### src/rtl/barrel_shifter_pipe_if.sv
// Valid/ready stream interface for barrel_shifter_pipe (operand side and result side).
// out_carry exists only when BSHIFT_CARRY_EN is defined.
interface barrel_shifter_pipe_if #(
   parameter int unsigned WIDTH   = 8,
   parameter int unsigned SHAMT_W = $clog2(WIDTH)
);
   logic               in_valid;
   logic               in_ready;
   logic [WIDTH-1:0]   in_data;
   logic [SHAMT_W-1:0] in_shamt;
   logic               in_dir;
   logic [1:0]         in_mode;
   logic               out_valid;
   logic               out_ready;
   logic [WIDTH-1:0]   out_data;
`ifdef BSHIFT_CARRY_EN
   logic               out_carry;
`endif

   // Producer/consumer side
   modport master (
      output in_valid, in_data, in_shamt, in_dir, in_mode, out_ready,
      input  in_ready, out_valid, out_data
`ifdef BSHIFT_CARRY_EN
      , input out_carry
`endif
   );

   // Shifter side
   modport slave (
      input  in_valid, in_data, in_shamt, in_dir, in_mode, out_ready,
      output in_ready, out_valid, out_data
`ifdef BSHIFT_CARRY_EN
      , output out_carry
`endif
   );
endinterface

### src/rtl/barrel_shifter_pipe.sv
// Pipelined power-of-two barrel shifter: capture rank plus one register rank per log2 mux layer.
// Define BSHIFT_CARRY_EN to add out_carry (last bit shifted out), pipelined alongside the data.
module barrel_shifter_pipe #(
   parameter int unsigned WIDTH   = 8,
   parameter int unsigned SHAMT_W = $clog2(WIDTH)
) (
   input  logic                 clk,
   input  logic                 rst_n,
   barrel_shifter_pipe_if.slave bus
);
   localparam int unsigned NRANK       = SHAMT_W + 1;
   localparam logic [1:0]  MODE_LOGIC  = 2'b00;
   localparam logic [1:0]  MODE_ROTATE = 2'b01;
   localparam logic [1:0]  MODE_ARITH  = 2'b10;
   localparam logic [1:0]  MODE_RSVD   = 2'b11;

   if (WIDTH < 4 || WIDTH > 64 || (WIDTH & (WIDTH - 1)) != 0 || SHAMT_W != $clog2(WIDTH)) begin : g_bad_param
      $error("barrel_shifter_pipe: WIDTH must be a power of two in 4..64 and SHAMT_W left at default");
   end

   // Rank 0 holds the captured operand; rank k+1 holds the result of mux layer k.
   logic [WIDTH-1:0]   data_q  [NRANK];
   logic [SHAMT_W-1:0] shamt_q [NRANK];
   logic [1:0]         mode_q  [NRANK];
   logic               dir_q   [NRANK];
   logic               valid_q [NRANK];
   logic [WIDTH-1:0]   res_c   [SHAMT_W];
   logic               adv_c;

   function automatic logic [WIDTH-1:0] shift_pow2(input logic [WIDTH-1:0] d, input int k,
                                                   input logic dir, input logic [1:0] mode);
      int               s;
      logic [WIDTH-1:0] r;
      s = 1 << k;
      if (!dir) begin
         r = (mode == MODE_ROTATE) ? ((d << s) | (d >> (WIDTH - s))) : (d << s);
      end else begin
         case (mode)
            MODE_ROTATE: r = (d >> s) | (d << (WIDTH - s));
            MODE_ARITH:  r = WIDTH'($signed(d) >>> s);
            default:     r = d >> s;
         endcase
      end
      return r;
   endfunction

   // Whole pipe moves together; bubbles are not squeezed out.
   assign adv_c         = !valid_q[SHAMT_W] || bus.out_ready;
   assign bus.in_ready  = adv_c;
   assign bus.out_valid = valid_q[SHAMT_W];
   assign bus.out_data  = data_q[SHAMT_W];

   // Each layer consumes the low bit of its (already right-aligned) shift amount.
   always_comb begin
      for (int k = 0; k < SHAMT_W; k++) begin
         res_c[k] = data_q[k];
         if (shamt_q[k][0] && mode_q[k] != MODE_RSVD && mode_q[k] != MODE_LOGIC + MODE_RSVD) begin
            res_c[k] = shift_pow2(data_q[k], k, dir_q[k], mode_q[k]);
         end
      end
   end

   always_ff @(posedge clk or negedge rst_n) begin
      if (!rst_n) begin
         for (int k = 0; k < NRANK; k++) begin
            data_q[k]  <= '0;
            shamt_q[k] <= '0;
            mode_q[k]  <= '0;
            dir_q[k]   <= 1'b0;
            valid_q[k] <= 1'b0;
         end
      end else if (adv_c) begin
         valid_q[0] <= bus.in_valid;
         if (bus.in_valid) begin
            data_q[0]  <= bus.in_data;
            shamt_q[0] <= bus.in_shamt;
            mode_q[0]  <= bus.in_mode;
            dir_q[0]   <= bus.in_dir;
         end
         for (int k = 0; k < SHAMT_W; k++) begin
            valid_q[k+1] <= valid_q[k];
            if (valid_q[k]) begin
               data_q[k+1]  <= res_c[k];
               shamt_q[k+1] <= shamt_q[k] >> 1;
               mode_q[k+1]  <= mode_q[k];
               dir_q[k+1]   <= dir_q[k];
            end
         end
      end
   end

`ifdef BSHIFT_CARRY_EN
   logic               carry_q [NRANK];
   logic               carry_in_c;
   logic [SHAMT_W-1:0] left_idx_c;
   logic [SHAMT_W-1:0] right_idx_c;

   // Carry is resolved at capture: bit WIDTH-n for left, bit n-1 for right.
   always_comb begin
      left_idx_c  = '0 - bus.in_shamt;
      right_idx_c = bus.in_shamt - SHAMT_W'(1);
      carry_in_c  = 1'b0;
      if (bus.in_shamt != '0 && bus.in_mode != MODE_RSVD) begin
         carry_in_c = bus.in_dir ? bus.in_data[right_idx_c] : bus.in_data[left_idx_c];
      end
   end

   always_ff @(posedge clk or negedge rst_n) begin
      if (!rst_n) begin
         for (int k = 0; k < NRANK; k++) begin
            carry_q[k] <= 1'b0;
         end
      end else if (adv_c) begin
         if (bus.in_valid) begin
            carry_q[0] <= carry_in_c;
         end
         for (int k = 0; k < SHAMT_W; k++) begin
            if (valid_q[k]) begin
               carry_q[k+1] <= carry_q[k];
            end
         end
      end
   end

   assign bus.out_carry = carry_q[SHAMT_W];
`endif
endmodule

### src/flat_wrapper.sv
// flat-port wrapper written by rule: the top's interface ports become plain ports
module barrel_shifter_pipe_flat 
#(
   parameter int unsigned WIDTH   = 8,
   parameter int unsigned SHAMT_W = $clog2(WIDTH)
)
  (clk, rst_n, bus_in_valid, bus_in_data, bus_in_shamt, bus_in_dir, bus_in_mode, bus_out_ready, bus_in_ready, bus_out_valid, bus_out_data);
  barrel_shifter_pipe_if #(.WIDTH(WIDTH), .SHAMT_W(SHAMT_W)) bus_i ();
  input  logic clk;
  input  logic rst_n;
  input wire logic [$bits(bus_i.in_valid)-1:0] bus_in_valid;
  input wire logic [$bits(bus_i.in_data)-1:0] bus_in_data;
  input wire logic [$bits(bus_i.in_shamt)-1:0] bus_in_shamt;
  input wire logic [$bits(bus_i.in_dir)-1:0] bus_in_dir;
  input wire logic [$bits(bus_i.in_mode)-1:0] bus_in_mode;
  input wire logic [$bits(bus_i.out_ready)-1:0] bus_out_ready;
  output wire logic [$bits(bus_i.in_ready)-1:0] bus_in_ready;
  output wire logic [$bits(bus_i.out_valid)-1:0] bus_out_valid;
  output wire logic [$bits(bus_i.out_data)-1:0] bus_out_data;
  assign bus_i.in_valid = bus_in_valid;
  assign bus_i.in_data = bus_in_data;
  assign bus_i.in_shamt = bus_in_shamt;
  assign bus_i.in_dir = bus_in_dir;
  assign bus_i.in_mode = bus_in_mode;
  assign bus_i.out_ready = bus_out_ready;
  assign bus_in_ready = bus_i.in_ready;
  assign bus_out_valid = bus_i.out_valid;
  assign bus_out_data = bus_i.out_data;
  barrel_shifter_pipe #(.WIDTH(WIDTH), .SHAMT_W(SHAMT_W)) u_core (.clk(clk), .rst_n(rst_n), .bus(bus_i));
endmodule
### config.mk
export PLATFORM = ihp-sg13g2
export DESIGN_NAME = barrel_shifter_pipe_flat
export DESIGN_NICKNAME = d
export VERILOG_FILES = /design/src/rtl/barrel_shifter_pipe_if.sv /design/src/rtl/barrel_shifter_pipe.sv /design/src/flat_wrapper.sv
export SDC_FILE = /design/constraint.sdc
export NUM_CORES = 1
export LEC_CHECK = 0
export BUFFER_PORTS_ARGS = -buffer_cell sg13g2_buf_2
export CAP_MARGIN = 10
export CORE_MARGIN = 20
export CORE_UTILIZATION = 30
export DETAILED_ROUTE_END_ITERATION = 7
export GPL_TIMING_DRIVEN = 0
export HOLD_SLACK_MARGIN = 0.15
export PLACE_DENSITY = 0.43
export SYNTH_ARGS = -nofsm -noshare
export SYNTH_HDL_FRONTEND = slang
export SYNTH_SLANG_ARGS = --single-unit
### constraint.sdc
create_clock -name clk -period 1.2 [get_ports clk]
set_clock_uncertainty 0.2 [all_clocks]
set_input_delay 0.12 -clock clk [delete_from_list [all_inputs] [get_ports clk]]
set_output_delay 0.12 -clock clk [all_outputs]
set_load 0.05 [all_outputs]
### Word level (Yosys, flattened, before mapping)

Index checks and enable logic that the tools add are counted.

* bits in registers: 51
* latch bits: 0
* memory bits (writable): 0
* ROM bits: 0
* input port bits: 18
* logic and storage cells: 55
* memories kept: 0

* $add $sub $neg: 0
* $mul: 0
* div/mod/pow operators: 0
* magnitude comparators: 0
* equality and inequality tests: 9
* shift-type cells: 0
* muxes and demuxes: 12
* bitwise operators: 5
* reductions and logical operators: 12

Operators by type and width (number)
* $mux W8: 9
* $pmux W8 S2: 3
* $or A6 B8 Y8: 1
* $or A7 B8 Y8: 1
* $or A8 B1 Y8: 1
* $or A8 B2 Y8: 1
* $or A8 B4 Y8: 1
* $reduce_and A2 Y1: 4
* $eq A2 B1 Y1 const B: 3
* $eq A2 B2 Y1 const B: 3
* $logic_and A1 B1 Y1: 6
* $ne A2 B2 Y1 const B: 3
* $logic_not A1 Y1: 1
* $logic_or A1 B1 Y1: 1

### Logic depth before layout (Yosys ltp)

Gate-level depths: netlist of run 1.

* word-level depth: 4
* gate-level depth with buffers: 6
* depth with buffers taken out: 4

### Worst setup path before layout of run 1

Ideal clock, no wire load.

* path type: register -> register
* from: register u_core.valid_q (netlist bit u_core.bus.out_valid)
* to: register u_core.shamt_q[3] (netlist bit)
* arrival: 847 ps
* setup slack: 35 ps
* stages on the path, launching flop included: 6
* buffers on the path: 2
* cell sequence: dfrbpq_1 nand2b_2 buf_8 and2_1 buf_8 mux2_1

* word-level cells in the longest chain between the ends: 3

Ends and longest elaborated chain
* from (decl): RTL line barrel_shifter_pipe.sv:26 `logic valid_q [NRANK];`
* from (signal, indexed assignment): RTL line barrel_shifter_pipe.sv:81 `valid_q[k+1] <= valid_q[k];`
* $logic_not A1 Y1: RTL line barrel_shifter_pipe.sv:48 `assign adv_c = !valid_q[SHAMT_W] || bus.out_ready;`
* $logic_or A1 B1 Y1: RTL line barrel_shifter_pipe.sv:48
* net bus_in_ready: RTL line flat_wrapper.sv:17 `output wire logic [$bits(bus_i.in_ready)-1:0] bus_in_ready;`
* $reduce_and A2 Y1 (no line)
* to (signal, indexed assignment): RTL line barrel_shifter_pipe.sv:84 `shamt_q[k+1] <= shamt_q[k] >> 1;`
* to (decl): RTL line barrel_shifter_pipe.sv:23 `logic [SHAMT_W-1:0] shamt_q [NRANK];`

The timed path passes the listed nets, and every way through them passes these cells.
A chain may end at the register's enable or synchronous reset.

### Worst setup path in the final report of run 1

* from: register u_core.mode_q[5] (netlist bit)
* to: register u_core.data_q[11] (netlist bit)

* word-level cells in the longest chain between the ends: 4
* elaborated cells between the ends (all ways): 9
* classes of those cells: eq/ne: 3; mux: 4; reduce/logical: 2

Ends and longest elaborated chain
* from (decl): RTL line barrel_shifter_pipe.sv:24 `logic [1:0] mode_q [NRANK];`
* from (signal, indexed assignment): RTL line barrel_shifter_pipe.sv:85 `mode_q[k+1] <= mode_q[k];`
* $eq A2 B2 Y1 (tied with other cells): RTL line barrel_shifter_pipe.sv:38 `case (mode)`
* $pmux W8 S2 (tied with other cells): RTL line barrel_shifter_pipe.sv:38
* $mux W8 or $logic_and A1 B1 Y1 (tied branches): RTL line barrel_shifter_pipe.sv:35, barrel_shifter_pipe.sv:57
* $mux W8 (*): RTL line barrel_shifter_pipe.sv:57 `if (shamt_q[k][0] && mode_q[k] != MODE_RSVD && mode_q[k] != MODE_LOGIC + MODE_RSVD) begin`
* to (signal, indexed assignment): RTL line barrel_shifter_pipe.sv:83 `data_q[k+1] <= res_c[k];`
* to (decl): RTL line barrel_shifter_pipe.sv:22 `logic [WIDTH-1:0] data_q [NRANK];`

Every way passes the cells marked *; elsewhere a longest branch is shown, timed or not.

==> results by group, run 1 <==
Global routing
  • Largest net degree at the start of global routing: 9
  • Initial antenna violation count: 0
  • All-Layer GR Usage: 4.44%
  • Metal4 GRT Util: 0%
  • Grt Metal3 use: 6.88%
  • Number of global-route vias before repair: between 2000 and 2500
  • Gr ovfl total: 0
  • Grt peak-use layer: Metal2
  • Grt Metal2 use: between 10 and 15%
  • First-pass GRT wire length: 13200 microns

Power
  • Worst IR Drop VDD: around 0.016 V
  • Leak: approximately 600 nW
  • Pwr per Cell Area: 1220 mW/mm^2

Clocking
  • Num Clock Sinks: between 50 and 60
  • Root Driver: buf_4
  • CTS Buf Count: 9
  • Clk slew on worst S/H paths: 0.05 ns
  • CTS HTree Levels: 3
  • Clk buf depth: 2
  • Worst-Skew Late Latency: around 0.24 ns
  • TritonCTS clock tree: built

Worst hold path
  • Worst hold path class: input port to flop
  • WHS Path Cells: 4

Route
  • Metal3 wire length: 3670 microns
  • Pre-antenna DRT Iters: 4
  • Detailed-route via count: between 1500 and 2000
  • Final WL: slightly above 8000 microns
  • Wire per inst: 25.8 microns
  • Final ANT Viol Nets: 0
  • Vias per std cell: roughly 5.8
  • DRC viols: 0
  • First-iteration detailed-routing DRC count: 30
  • Metal2 WL: 4480 microns
  • Wire length on Metal4: 24 microns

Synth
  • Area leader, netlist: dfrbpq_1
  • Syn Nets: 240
  • Yosys top cell area share: 54.2%
  • Cell count after synthesis: 222
  • Synth cell count leaders: 51 x dfrbpq_1, 51 x mux2_1, 28 x o21ai_1
  • Synth warn: 1
  • Synthesized area per cell: 20.8 sq um
  • Top_reg_cell synth: dfrbpq_1
  • Seq cells post-synth: between 50 and 60
  • Share of the yosys chip area belonging to registers: 54.2%
  • Dominant cells by area after synthesis: dfrbpq_1 54%, mux2_1 20%, o21ai_1 5.5%
  • Mapped Area: between 0.004 and 0.005 sq mm
  • Post-synthesis cell type count: 24

Floorplan
  • I/O pin count: 28
  • Core Box Area: 0.0149 sq mm
  • Die area: ~0.027 sq mm
  • Row cnt: 32
  • Initial Util: around 30%
  • N_taps: 0
  • Die span in y: 164 microns
  • Width of the die: 164 microns

STA
  • Unrepaired setup endpoints after global routing: no
  • Hold Vio Cnt, Final: 1
  • Final TNS setup: 0 ns
  • Period utilization: a little over nine tenths
  • Max-fanout violation count: 0
  • Fmax: 885 MHz
  • Min Tclk post-route: approximately 1.1 ns
  • Setup violators final: 0
  • WHS: -0.0159 ns
  • Worst-Margin Slew: 0.235 ns
  • Slew HR: between 90% and 100%
  • Max Transition Viols Final: 0
  • Final worst slack: about 0.071 ns

Critical path
  • Crit. End Element: flop
  • R2R cell count: 5
  • Crit path DAT: about 1.1 ns
  • Critical path class: flop to flop
  • Worst EP required: 1.12 ns
  • CP Max Fanout: 8
  • Startpoint types: flop

Finish
  • Design area: roughly 0.0058 sq mm
  • Fill count: ~950
  • Diodes inserted: 0
  • Fraction of final layout cells sized beyond drive strength 1: between 10% and 20%
  • Final Util: just under 40%
  • Nets@finish: about 330
  • Area growth syn-to-layout: 26.3%
  • Non-filler cells, final: roughly 320

Run
  • Max_cap viols: 0

Place
  • Pre-CTS WS: -0.207 ns
  • Dpl cells: between 200 and 300
  • PortBufs: 27
  • DP Wirelength: slightly above 6000 microns
  • DP Area: 0.00497 sq mm
  • RePlAce Congestion: roughly 0.49

Status
  • Outcome: finished, violations left
  • Failing checks: hold timing
-- critical path, stage by stage, from the launching register on --
cell	delay, ns
dfrbpq_1	0.25
nand2_2	0.06
and2_1	0.10
buf_4	0.12
mux2_1	0.17
mux2_1	0.11
-- cells in the final DEF (no fill, tap or decap) --
master,n
a21o_1,3
a21oi_1,4
a21oi_2,2
a221oi_1,6
a22oi_1,6
and2_1,5
and3_1,2
buf_1,18
buf_2,30
buf_4,14
buf_8,8
dfrbpq_1,50
dfrbpq_2,1
dlygate4sd3_1,37
inv_1,13
inv_2,1
mux2_1,51
nand2_1,18
nand2_2,5
nand2b_1,2
nand2b_2,1
nand3_1,4
nand3b_1,3
nor2_1,1
nor2b_1,2
o21ai_1,28
or2_1,2
-- through the flow --
stage	hold WS, ns	power [mW]
after floorplan	0.0170	5.43
after global placement	0.0708	5.99
after detailed placement	0.0753	6.04
after CTS	-0.0312	7.12
after global routing	-0.0322	7.53
final	-0.0159	7.12
-- state kept, by name, indices dropped and copies added (netlist names) --
register / cells
u_core.mode_q: 6
u_core.bus.out_data: 8
u_core.valid_q: 3
u_core.bus.out_valid: 1
u_core.shamt_q: 6
u_core.data_q: 24
u_core.dir_q: 3
-- timing repair --
| action | in CTS | in global routing |
|---|---|---|
| pin swaps | 0 | 1 |
| setup buffers | 0 | 1 |
| cloned | 0 | 0 |
| hold buffers | 36 | 1 |
| hold endpoints to repair | 37 | 5 |
| resized for setup | 11 | 8 |
| endpoints found under the setup margin | 38 | 23 |
-- report_power, final --
part / total [mW] / internal [mW] / switching [mW]
clock: 0.678 / 0.289 / 0.388
sequential: 3.72 / 3.29 / 0.422
combinational: 2.73 / 1.60 / 1.12
total: 7.12 / 5.19 / 1.93
-- metal layers --
layer   up-vias  part of all wire, %
Metal2      805                   55
Metal5        -                    0
Metal1     1017                    -
Metal4        0                 0.29
Metal3       10                   45
-- final cells by class --
type | count | area [sq um] | share of cell area (%)
buffer | 17 | 229 | 3.93
clock buffer | 9 | 131 | 2.25
clock inverter | 5 | 27.2 | 0.468
inverter | 9 | 50.8 | 0.873
multi-input combinational | 145 | 1840 | 31.6
sequential | 51 | 2500 | 43.0
timing repair buffer | 81 | 1040 | 17.9
-- kinds of logic after synthesis --
family | count (synthesis) | synth area share, %
mux | 51 | 20.1
flops | 51 | 54.2
compound gates | 49 | 10.9
simple gates | 45 | 8.74
buf+inv | 26 | 6.02
-- worst paths after layout --
path / start / to / slack [ns]
worst max-delay path: u_core.mode_q[5] / u_core.data_q[11] / 0.07
worst min register to register: u_core.valid_q[2] / u_core.valid_q[2] / 0.13
min in group asynchronous: rst_n / u_core.data_q[12] / 0.39
worst min-delay path: bus_out_ready / u_core.valid_q[1] / -0.02
worst max register to register: u_core.mode_q[5] / u_core.data_q[11] / 0.07
max in group asynchronous: rst_n / u_core.bus.out_data[2] / 0.11
Note: power is estimated with default switching activity, not from simulation.
==> inputs of run 2 (changes only) <==
--- a/config.mk
+++ b/config.mk
@@ -8,11 +8,11 @@
 export BUFFER_PORTS_ARGS = -buffer_cell sg13g2_buf_2
 export CAP_MARGIN = 10
 export CORE_MARGIN = 20
-export CORE_UTILIZATION = 30
+export CORE_UTILIZATION = 28
 export DETAILED_ROUTE_END_ITERATION = 7
 export GPL_TIMING_DRIVEN = 0
 export HOLD_SLACK_MARGIN = 0.15
-export PLACE_DENSITY = 0.43
+export PLACE_DENSITY = 0.4
 export SYNTH_ARGS = -nofsm -noshare
 export SYNTH_HDL_FRONTEND = slang
 export SYNTH_SLANG_ARGS = --single-unit
==> run 2 against run 1 <==
  * The run still ends with hold timing unresolved
  * Clock power shrank 0.9%
  * Critical path depth stayed put
  * Non-clock buffer count stayed put
  * Worst hold slack got worse by 0.0032 ns
  * Global-route usage shrank 0.27 points
  * Via count is 0.66% higher
  * Largest power group unchanged
==> results by group, run 2 (synthesis results as in run 1) <==
Finish
  • Non-filler cells, final: 317 (unchanged)
  • Diodes inserted: 0 (unchanged)
  • Nets@finish: 332 (unchanged)
  • Fraction of final layout cells sized beyond drive strength 1: 19.6% (unchanged)
  • Area growth syn-to-layout: 25.7%
  • Max reg flops: 24 (unchanged)
  • Commonest non-fill, non-tap cell in the layout: mux2_1
  • Most frequent cells in the layout: 51 x mux2_1, 50 x dfrbpq_1, 36 x dlygate4sd3_1
  • Reg with most FFs: u_core.data_q

Place
  • Dpl cells: 265 (unchanged)
  • Pre-CTS WS: -0.211 ns (-0.00450 ns)
  • PortBufs: 27 (unchanged)
  • RePlAce Congestion: 0.480 (-1.3%)
  • DP Wirelength: 6320 microns (+3.7%)

Global routing
  • All-Layer GR Usage: 4.16% (-0.27 points)
  • Largest net degree at the start of global routing: 9 (unchanged)
  • Gr ovfl total: 0 (unchanged)
  • Initial antenna violation count: 0 (unchanged)
  • First-pass GRT wire length: 13200 microns (+0.27%)
  • Number of global-route vias before repair: 2018 (-0.30%)

Clocking
  • TritonCTS clock tree: built
  • Clk slew on worst S/H paths: 0.05 ns (about the same)
  • Worst-Skew Late Latency: 0.23 ns (about the same)
  • CTS HTree Levels: 3 (unchanged)
  • Root Driver: buf_4
  • Clk buf depth: 2 (unchanged)
  • Num Clock Sinks: 51 (unchanged)
  • CTS Buf Count: 9 (unchanged)

Status
  • Outcome: finished, violations left
  • Failing checks: hold timing

Floorplan
  • Width of the die: 168 microns (+2.7%)
  • Core Box Area: 0.0159 sq mm (+6.7%)
  • Die span in y: 168 microns (+2.7%)
  • Die area: 0.0283 sq mm (+5.4%)
  • I/O pin count: 28 (unchanged)
  • N_taps: 0 (unchanged)
  • Initial Util: 28.9% (-1.9 points)
  • Row cnt: 33 (+3.1%)

Route
  • Pre-antenna DRT Iters: 4 (unchanged)
  • Final ANT Viol Nets: 0 (unchanged)
  • Wire length on Metal4: 80 microns (+230%)
  • DRC viols: 0 (unchanged)
  • First-iteration detailed-routing DRC count: 53 (+77%)
  • Vias per std cell: 5.82 (+0.66%)
  • Wire per inst: 26.6 microns (+3.1%)
  • Metal3 wire length: 3630 microns (-1.1%)
  • Final WL: 8430 microns (+3.1%)
  • Detailed-route via count: 1844 (+0.66%)
  • Metal2 WL: 4710 microns (+5.3%)

STA
  • Max-fanout violation count: 0 (unchanged)
  • Period utilization: 95.3% (+1.2 points)
  • Slew HR: 90.3% (-0.29 points)
  • Worst-Margin Slew: 0.242 ns (+0.00726 ns)
  • Final worst slack: 0.0564 ns (-0.0141 ns)
  • Hold Vio Cnt, Final: 1 (unchanged)
  • WHS: -0.0191 ns (-0.00321 ns)
  • Min Tclk post-route: 1.14 ns (+0.0141 ns)
  • Final TNS setup: 0 ns (unchanged)
  • Setup violators final: 0 (unchanged)
  • Fmax: 874 MHz (-1.2%)
  • Max Transition Viols Final: 0 (unchanged)
  • Unrepaired setup endpoints after global routing: no

Power
  • Part of the power in combinational logic: 38.1% (-0.2 points)
  • Reg power frac: 52.4% (+0.2 points)
  • Total power: 7.09 mW (-0.45%)
  • Leak: 670 nW (+10%)
  • Worst IR Drop VDD: 0.00788 V (-49%)
  • Switching part of the total power: 27.2% (+0.084 points)
  • Clock power share: 9.5% (about the same)
  • Pint: 5.16 mW (-0.56%)
  • Pwr per Cell Area: 1220 mW/mm^2 (about the same)
  • Switch Pwr: 1.93 mW (-0.14%)

Worst hold path
  • Worst hold path class: input port to flop

Critical path
  • Critical path class: flop to flop
  • CP Max Fanout: 8 (unchanged)
  • Crit. End Element: flop
  • Startpoint types: flop
  • Worst EP required: 1.12 ns (about the same)
  • Crit path DAT: 1.07 ns (+0.02 ns)

Run
  • Max_cap viols: 0 (unchanged)
[run 2: cell count changes in the layout (fill, tap and decap cells not counted), sizes merged]
| cell | before | now |
|---|---|---|
| buf | 70 | 71 |
| dlygate4sd3 | 37 | 36 |
[run 2: timing repair]
item / in CTS / in global routing
pin swaps: 0 / 1
endpoints found under the hold margin: 36 / 5
setup buffers: 0 / 2
setup endpoints to repair: 39 / 21
resized for setup: 10 / 7
hold buffers: 35 / 1
[run 2: path summary, 6_finish.rpt]
path                                   start           endpoint  slack, ns  cells past startpoint
max in group asynchronous              rst_n  u_core.data_q[11]       0.10                      4
min in group asynchronous              rst_n  u_core.data_q[12]       0.39                      3
hold reg to reg            u_core.valid_q[2]  u_core.valid_q[2]       0.13                      2
setup reg to reg             u_core.dir_q[3]  u_core.data_q[21]       0.06                      5
hold / removal                 bus_out_ready  u_core.valid_q[1]      -0.02                      4
setup / recovery             u_core.dir_q[3]  u_core.data_q[21]       0.06                      5
[run 2: power by group through the flow]
stage,Combinational (mW),Sequential (mW),Clock (mW)
2_1_floorplan,1.81,3.63,0
3_3_place_gp,2.21,3.79,0
3_5_place_dp,2.27,3.79,0
4_1_cts,2.67,3.73,0.704
5_1_grt,2.94,3.80,0.767
6_report,2.70,3.71,0.672
[run 2: metal layers]
layer	global-route usage [%]	vias up	part of all wire, %
Metal4	0	0	0.95
Metal1	-	1017	-
Metal5	0	-	0
Metal2	10.7	817	56
Metal3	6.45	10	43
[run 2: through the flow]
step	hold WS, ns	instance area (sq um)	utilization (%)
2_1_floorplan	0.0170	4610	-
5_1_grt	-0.0262	5790	36.4
4_1_cts	-0.0267	5730	36.0
6_report	-0.0191	5790	36.4
3_3_place_gp	0.0713	4850	30.5
3_5_place_dp	0.0743	4970	31.2
[run 2: layout make-up]
class | instances | area (sq um)
repair buffers | 81 | 1010
multi-input cells | 145 | 1840
plain buffers | 17 | 229
flip-flops and latches | 51 | 2500
inverters | 9 | 50.8
clock inverters | 5 | 27.2
clock buffers | 9 | 131
fillers | 1029 | 10100
[run 2: worst max-delay path: stages (launching register included)]
cell and delay, ns:
dfrbpq_1 0.20, buf_8 0.08, buf_2 0.14, mux2_1 0.19
mux2_1 0.12, mux2_1 0.11
==> inputs of run 3 (changes only) <==
--- a/config.mk
+++ b/config.mk
@@ -8,11 +8,11 @@
 export BUFFER_PORTS_ARGS = -buffer_cell sg13g2_buf_2
 export CAP_MARGIN = 10
 export CORE_MARGIN = 20
-export CORE_UTILIZATION = 28
+export CORE_UTILIZATION = 35
 export DETAILED_ROUTE_END_ITERATION = 7
 export GPL_TIMING_DRIVEN = 0
 export HOLD_SLACK_MARGIN = 0.15
-export PLACE_DENSITY = 0.4
+export PLACE_DENSITY = 0.49
 export SYNTH_ARGS = -nofsm -noshare
 export SYNTH_HDL_FRONTEND = slang
 export SYNTH_SLANG_ARGS = --single-unit
==> run 3 against run 2 <==
  * The flow still finishes with violations (hold timing)
  * Clock-buffer cell count did not move
  * Clock power decreased by 0.9%
  * Core utilization up 10 points
  * Final cell count is 0.63% higher
  * Die area down 15%
  * Wire length down 5.5%
  * Sequential cell count unchanged
  * Sequential share of layout area is 0.24 points lower
  * Critical endpoint is now bus_in_ready
==> results by group, run 3 (synthesis results as in run 1) <==
Critical path
  • Reg-to-Reg Start: u_core.dir_q[3]
  • Top Family by Delay on Critical Path: buffers and inverters
  • R2R cell count: 5 (unchanged)
  • CP startpoint: u_core.bus.out_valid
  • Slowest cell on crit path: dfrbpq_2
  • Crit path DAT: 0.82 ns (-0.25 ns)
  • CP Max Fanout: 8 (unchanged)
  • Worst EP required: 0.88 ns (-0.24 ns)
  • Startpoint types: flop
  • Register-to-Register Setup Slack: 0.07 ns (about the same)
  • Crit-path cells: nand2b_2, buf_8, buf_4, buf_4
  • CP max stage delay: 0.20 ns (about the same)
  • Critical path class: flop to output port
  • R2r endpoint: u_core.data_q[18]
  • Top cell by count, worst path: buf_4
  • Crit. End Element: output port
  • Buf/Inv on CP: 3 (+1)

Place
  • DP Wirelength: 5800 microns (-8.2%)
  • RePlAce Congestion: 0.490 (+2.1%)
  • Dpl cells: 265 (unchanged)
  • DP Area: 0.00497 sq mm (unchanged)
  • Pre-CTS WS: -0.215 ns (-0.00404 ns)
  • PortBufs: 27 (unchanged)

STA
  • Max Transition Viols Final: 0 (unchanged)
  • Min Tclk post-route: 1.14 ns (-0.00724 ns)
  • WHS: -0.0140 ns (+0.00511 ns)
  • Worst-Margin Slew: 0.234 ns (-0.00850 ns)
  • Final worst slack: 0.0636 ns (+0.00724 ns)
  • Max-fanout violation count: 0 (unchanged)
  • Hold Vio Cnt, Final: 1 (unchanged)
  • Slew HR: 90.7% (+0.34 points)
  • Setup violators final: 0 (unchanged)
  • Fmax: 880 MHz (+0.64%)
  • Period utilization: 94.7% (-0.60 points)
  • Final TNS setup: 0 ns (unchanged)

Finish
  • Reg area: 0.00250 sq mm (unchanged)
  • Design area: 0.00582 sq mm (+0.56%)
  • Diodes inserted: 0 (unchanged)
  • Final Util: 46.5% (+10 points)
  • Commonest non-fill, non-tap cell in the layout: mux2_1
  • Non-filler cells, final: 319 (+0.63%)
  • Reg with most FFs: u_core.data_q
  • Fraction of final layout cells sized beyond drive strength 1: 19.4% (-0.12 points)
  • Fill count: 734 (-29%)
  • Max reg flops: 24 (unchanged)
  • Nets@finish: 334 (+0.60%)
  • Area growth syn-to-layout: 26.4%
  • Most frequent cells in the layout: 51 x mux2_1, 50 x dfrbpq_1, 38 x dlygate4sd3_1
  • Multi-input gate area: 0.00184 sq mm (unchanged)

Clocking
  • Num Clock Sinks: 51 (unchanged)
  • Clk slew on worst S/H paths: 0.05 ns (about the same)
  • CTS HTree Levels: 3 (unchanged)
  • Clk buf depth: 2 (unchanged)
  • CTS Buf Count: 9 (unchanged)
  • TritonCTS clock tree: built
  • Root Driver: buf_4
  • Worst-Skew Late Latency: 0.24 ns (about the same)

Floorplan
  • N_taps: 0 (unchanged)
  • Width of the die: 155 microns (-8.0%)
  • Row cnt: 29 (-12%)
  • I/O pin count: 28 (unchanged)
  • Initial Util: 36.8% (+7.9 points)
  • Die area: 0.0239 sq mm (-15%)
  • Die span in y: 155 microns (-8.0%)
  • Core Box Area: 0.0125 sq mm (-21%)

Route
  • Vias per std cell: 5.92 (+1.7%)
  • Final WL: 7960 microns (-5.5%)
  • Wire per inst: 25.0 microns (-6.1%)
  • Pre-antenna DRT Iters: 4 (unchanged)
  • First-iteration detailed-routing DRC count: 81 (+53%)
  • DRC viols: 0 (unchanged)
  • Final ANT Viol Nets: 0 (unchanged)
  • Detailed-route via count: 1888 (+2.4%)

Global routing
  • Number of global-route vias before repair: 2065 (+2.3%)
  • Initial antenna violation count: 0 (unchanged)
  • First-pass GRT wire length: 12900 microns (-2.6%)
  • Largest net degree at the start of global routing: 9 (unchanged)
  • Gr ovfl total: 0 (unchanged)
  • All-Layer GR Usage: 4.80% (+0.63 points)

Worst hold path
  • Hold Crit Start: bus_out_ready
  • WHS Path Cells: 4 (unchanged)
  • Hold endpoint: u_core.valid_q[1]
  • Worst hold path class: input port to flop

Status
  • Failing checks: hold timing
  • Outcome: finished, violations left

Power
  • Worst IR Drop VDD: 0.0198 V (+150%)
  • Total power: 7.11 mW (+0.27%)
  • Pwr per Cell Area: 1220 mW/mm^2 (-0.29%)
  • Leak: 462 nW (-31%)

Run
  • Max_cap viols: 0 (unchanged)
run 3: final cells by class:
class | count | share of cell area, %
clock inverter | 5 | 0.467
clock buffer | 9 | 2.24
inverter | 9 | 0.872
multi-input combinational | 145 | 31.6
sequential | 51 | 42.9
timing repair buffer | 83 | 17.9
buffer | 17 | 3.93
run 3: routing by layer:
metal	vias to the layer above	track usage, %	wire [microns]	part of all wire (%)
Metal5	-	0	0	0
Metal4	0	0	149	1.9
Metal3	21	7.55	3580	45
Metal2	847	12.2	4230	53
Metal1	1020	-	-	-
run 3: how the worst max path moves through the flow:
stage | to | slack [ns] | cells past startpoint
detailed placement | u_core.bus.out_data[4] | -0.22 | 9
global route | bus_in_ready | -0.005 | 4
floorplan | u_core.shamt_q[3] | 0.03 | 5
global placement | u_core.bus.out_data[0] | -0.02 | 1
finish | bus_in_ready | 0.06 | 4
CTS | u_core.shamt_q[9] | 0.002 | 5
run 3: power breakdown:
part	internal (mW)	switching, mW
combinational	1.61	1.12
sequential	3.29	0.414
clock	0.289	0.377
run 3: tightest hold or removal path: cells and delay by family:
kind	cells	cell delay, ns
buffers and inverters	2	0.13
and+or+nand+nor	1	0.10
AOI/OAI and AO/OA	1	0.05
run 3: repair_timing:
action	CTS	global route
pin swaps	0	1
endpoints found under the hold margin	38	5
setup buffers	0	2
gates resized for setup	10	7
setup endpoints to repair	35	22
hold buffers	37	1
